<file path="config.mk">
export PLATFORM = asap7
export DESIGN_NAME = f5_flatten_reader
export DESIGN_NICKNAME = d
export VERILOG_FILES = /design/src/rtl/f5_flatten_reader.sv
export SDC_FILE = /design/constraint.sdc
export NUM_CORES = 1
export LEC_CHECK = 0
export ABC_AREA = 1
export ABC_CLOCK_PERIOD_IN_PS = 840
export BUFFER_PORTS_ARGS = -buffer_cell BUFx2_ASAP7_75t_R
export CORE_ASPECT_RATIO = 1.2
export CORE_UTILIZATION = 55
export CORNER = TC
export DETAILED_ROUTE_END_ITERATION = 8
export PLACE_DENSITY = 0.81
export SLEW_MARGIN = 20
export SYNTH_ARGS = -nofsm -noshare
export SYNTH_HDL_FRONTEND = slang
export SYNTH_SLANG_ARGS = --single-unit
</file>
<file path="constraint.sdc">
# times in ps, capacitances in fF
create_clock -name clk -period 840 [get_ports clk]
set_input_delay 126 -clock clk [delete_from_list [all_inputs] [get_ports clk]]
set_output_delay 126 -clock clk [all_outputs]
set_load 2 [all_outputs]
</file>
<file path="src/rtl/f5_flatten_reader.sv">
// f5_flatten_reader: sweeps F5 storage map-major and streams the 400 values to F6
// through a small output FIFO whose free space gates every storage read.
module f5_flatten_reader #(
    parameter int ADDRS      = 25,
    parameter int MAPS       = 16,
    parameter int RD_LAT     = 2,
    parameter int FIFO_DEPTH = 4
) (
    input  logic        clk,
    input  logic        rst_n,
    input  logic        start,
    output logic        busy,
    output logic        done,
    output logic [4:0]  f5_raddr,
    output logic [3:0]  f5_sel,
    input  logic [15:0] f5_rdata,
    output logic [15:0] out_data,
    output logic [8:0]  out_index,
    output logic        out_last,
    output logic        out_valid,
    input  logic        out_ready
);
    localparam int PW = $clog2(FIFO_DEPTH);
    localparam int CW = $clog2(FIFO_DEPTH + 1);
    localparam int LW = $clog2(RD_LAT + 1);

    typedef enum logic [1:0] {IDLE, LEAD, ISSUE, DRAIN} state_t;

    state_t           state_q;
    logic             busy_q, done_q;
    logic [4:0]       addr_q;
    logic [3:0]       map_q;
    logic [8:0]       idx_q;
    logic [RD_LAT-1:0] v_q, v_d;
    logic [8:0]       pidx_q [RD_LAT];
    logic [15:0]      fd_q [FIFO_DEPTH];
    logic [8:0]       fi_q [FIFO_DEPTH];
    logic [PW-1:0]    wp_q, rp_q;
    logic [CW-1:0]    cnt_q, cnt_d;
    logic [LW-1:0]    infl;
    logic             credit_ok, issue, wr, rd, drained;

    always_comb begin
        infl = '0;
        for (int i = 0; i < RD_LAT; i++) infl = infl + LW'(v_q[i]);
    end

    // Counting in-flight reads as occupied slots means a returning word always finds room.
    assign credit_ok = (int'(cnt_q) + int'(infl)) < FIFO_DEPTH;
    assign issue     = (state_q == ISSUE) && credit_ok;
    assign wr        = v_q[RD_LAT-1];
    assign rd        = out_valid && out_ready;
    assign cnt_d     = cnt_q + CW'(wr) - CW'(rd);
    assign v_d       = RD_LAT'({v_q, issue});
    assign drained   = (v_d == '0) && (cnt_d == '0);

    always_ff @(posedge clk) begin
        if (!rst_n) begin
            state_q <= IDLE;
            busy_q  <= 1'b0;
            done_q  <= 1'b0;
            addr_q  <= '0;
            map_q   <= '0;
            idx_q   <= '0;
            v_q     <= '0;
            wp_q    <= '0;
            rp_q    <= '0;
            cnt_q   <= '0;
            for (int i = 0; i < RD_LAT; i++) pidx_q[i] <= '0;
            for (int i = 0; i < FIFO_DEPTH; i++) begin
                fd_q[i] <= '0;
                fi_q[i] <= '0;
            end
        end else begin
            done_q    <= 1'b0;
            v_q       <= v_d;
            pidx_q[0] <= idx_q;
            for (int i = 1; i < RD_LAT; i++) pidx_q[i] <= pidx_q[i-1];
            if (wr) begin
                fd_q[wp_q] <= f5_rdata;
                fi_q[wp_q] <= pidx_q[RD_LAT-1];
                wp_q       <= wp_q + PW'(1);
            end
            if (rd) rp_q <= rp_q + PW'(1);
            cnt_q <= cnt_d;
            if (issue) idx_q <= idx_q + 9'd1;
            case (state_q)
                IDLE: begin
                    busy_q <= start && !busy_q;
                    if (start && !busy_q) begin
                        state_q <= LEAD;
                        addr_q  <= '0;
                        map_q   <= '0;
                        idx_q   <= '0;
                    end
                end
                LEAD: state_q <= ISSUE;
                // A new lane needs a LEAD bubble because the storage applies f5_sel one cycle late.
                ISSUE: if (issue) begin
                    if (addr_q != 5'(ADDRS - 1)) addr_q <= addr_q + 5'd1;
                    else if (map_q != 4'(MAPS - 1)) begin
                        map_q   <= map_q + 4'd1;
                        addr_q  <= '0;
                        state_q <= LEAD;
                    end else state_q <= DRAIN;
                end
                DRAIN: if (drained) begin
                    state_q <= IDLE;
                    done_q  <= 1'b1;
                end
            endcase
        end
    end

    assign busy      = busy_q;
    assign done      = done_q;
    assign f5_raddr  = addr_q;
    assign f5_sel    = map_q;
    assign out_valid = cnt_q != '0;
    assign out_data  = fd_q[rp_q];
    assign out_index = fi_q[rp_q];
    assign out_last  = out_valid && (out_index == 9'(ADDRS * MAPS - 1));
endmodule

</file>
==> reports/qor.yml <==
ys_seq_area_share_pct: 44.28
hold_slack_ps: 44.09
wl_per_cell_microns: 1.888
final_cells: 930
cts_made_buffers: 17
crit_cells: 8
drc: 0
use_m3_pct: 21.04
nets: 830
ant_nets: 0
yosys_warnings: 1
max-vdd-ir-drop_mv: 1.814
routabilityCongestion: 0.5484
drt_iter0_drc: 223
ios: 58
clock-sinks: 151
firstDrtPassIters: 4
hp-class: "reg2reg"
relSlewSlack_pct: 31.03
post_cts.repair.setup_buffers: 0
worstPathBufferInverterCount: 3
io_buffer_count: 57
crit_family: "buffers and inverters"
status: "finished clean"
num_antenna_cells: 0
cp-start-kind: "register"
drive_above_1_share_pct: 22.26
grt_pass1_vias: 6369
syn_to_final_growth_pct: 10.10
path_clk_slew_ps: 16
worst_slew_pin_slew_ps: 220.7
grt.overflow.total: 0
power_frac_comb_pct: 26.4
rsz0062_at_grt: "false"
cp_common_cell: "AO21x1"
async_flop_share_pct: 0
grt_use_m4_pct: 2.554
clockBufferDepth: 2
critical_path_required_ps: 714
htreeDepth: 4
path_class: "reg2out"
yosysMostFrequentCell: "DFFHQNx1"
seqPwrFrac_pct: 38.2
cts_tree: "done"
syn-num-nets: 795
start_util_pct: 55.89
die-height_microns: 16.73
max_freq_ghz: 1.599
avgSynthCellArea_sq_um: 0.1285
synth.top_cell.area_share_pct: 44.28
max-cap-violations: 0
worstPathArrival_ps: 499
grt_util_all_layers_pct: 9.140
synth_area_sq_um: 99.45
grt_pass1_wl_mm: 2.904
tns_ps: 0
setup_viol: 0
core_area_sq_um: 177.9
post-route-min-period_ps: 625.2
cts.repair.resized: 0
dpl.hpwl_mm: 1.180
worstSkewPairLatency_ps: 85
finalPower_mw: 0.6368
ctsHoldBuffers: 0
ys_ff_latch: 151
cp_slowest_cell: "DFFHQNx1"
synth_cells: 774
switching_share_pct: 31.40
hold_depth: 1
slew_violations: 0
cp_slowest_stage_delay_ps: 111
cts_root_buffer: "BUFx4"
drt-vias-per-instance: 7.013
placed_cell_area_sq_um: 103.4
synth_flop_cell: "DFFHQNx1"
vias: 6522
design_area_sq_um: 109.5
synth_area_leaders: "DFFHQNx1, AO21x1, INVx1, AO22x2, NOR2x1"
finalHoldViolations: 0
dp.cells: 898
gr-usage-m2_pct: 18.39
leakage_nw: 99.77
wl_mm: 1.756
clock_power_share_pct: 35.5
reg2reg_depth: 4
crit_fanout: 19
die_w_microns: 14.28
yosys-top-cells-count: "DFFHQNx1, INVx1, AO21x1"
synth.distinct_cells: 35
yosysTopAreaCell: "DFFHQNx1"
busiest_layer: "M3"
post-route-period-util_pct: 74.43
internal-power_mw: 0.4368
grt_max_degree: 56
p_sw_mw: 0.2000
cp-end-kind: "output pin"
cp_cell_sequence: "INVx1 > BUFx3 > AO21x1 > AO21x1 > AOI21x1 > NAND3x1 > NOR2x1 > BUFx2"
power.density_mw_per_mm2: 5816
row_count: 54
fin_worst_skew_ps: 6.307
die_area_sq_um: 238.8
[placed cells by master, fill, tap and decap left out, types with 6 or more instances in the layout]
| cell | instances |
|---|---|
| DFFHQNx1 | 151 |
| OAI21x1 | 30 |
| AO22x2 | 40 |
| NAND3x1 | 7 |
| AND2x2 | 9 |
| OAI22x1 | 6 |
| AO21x1 | 105 |
| AND3x1 | 28 |
| BUFx2 | 58 |
| NOR2x1 | 59 |
| OR3x1 | 14 |
| INVx2 | 12 |
| AOI21x1 | 25 |
| AO32x1 | 25 |
| INVx1 | 135 |
| BUFx10 | 19 |
| OA21x2 | 8 |
| NAND2x1 | 36 |
| AO22x1 | 10 |
[worst reg2reg max path: stages, from the launching register on]
cell      delay, ps
DFFHQNx1         77
NOR2x1           27
AND3x2           80
NOR2x1          101
AO22x2           66
[final timing paths]
| check | start | endpoint | slack (ps) |
|---|---|---|---|
| worst max-delay path | register | out_last | 215 |
| worst min-delay path | pidx_q[0][2]$_SDFF_PN0_ | pidx_q[0][11]$_SDFF_PN0_ | 44 |
| worst max register to register | v_q[1]$_SDFF_PN0_ | fd_q[2][9]$_SDFFCE_PN0P_ | 480 |
| worst min register to register | pidx_q[0][2]$_SDFF_PN0_ | pidx_q[0][11]$_SDFF_PN0_ | 44 |
[metrics by stage]
step	worst slack [ps]	util [%]
global placement	313.8	58.11
CTS	225.0	61.54
finish	214.8	61.54
floorplan	469.6	-
global route	193.2	61.54
detailed placement	311.4	58.11
[state kept, by name, summed over array words and instances, names as in the netlist, named ones only]
name      flops
fd_q         64
fi_q         36
pidx_q       18
idx_q         9
f5_raddr      5
f5_sel        4
cnt_q         3
rp_q          2
state_q       2
v_q           2
wp_q          2
busy          1
done          1
[routing by layer]
layer	routed length, microns	vias up
M3	969	324
M4	135	50
M6	0	0
M5	35	0
M7	0	-
M1	-	2631
M2	616	3517
[power by group through the flow]
stage / registers, mW / clock network (mW) / logic (mW)
after floorplan: 0.246 / 0 / 0.150
after global placement: 0.250 / 0 / 0.166
after detailed placement: 0.250 / 0 / 0.168
after CTS: 0.243 / 0.227 / 0.169
after global routing: 0.244 / 0.234 / 0.176
final: 0.243 / 0.226 / 0.168
[area by class of cell]
type | count | area (sq um)
Inverter | 148 | 6.692
Tap cell | 108 | 3.149
Multi-Input combinational cell | 430 | 45.02
Fill cell | 880 | 68.44
Timing Repair Buffer | 61 | 4.505
Sequential cell | 151 | 44.03
Clock inverter | 6 | 0.4957
Clock buffer | 26 | 5.599
[logic make-up after synthesis]
family | share of synthesized area (%)
XOR/XNOR | 0.6451
AND/OR/NAND/NOR | 16.63
adder cells (fa/ha/maj) | 0.2052
buffers and inverters | 10.45
AO/OA/AOI/OAI | 27.80
flip-flops | 44.28
No activity file was read; power rests on OpenSTA's default activity.
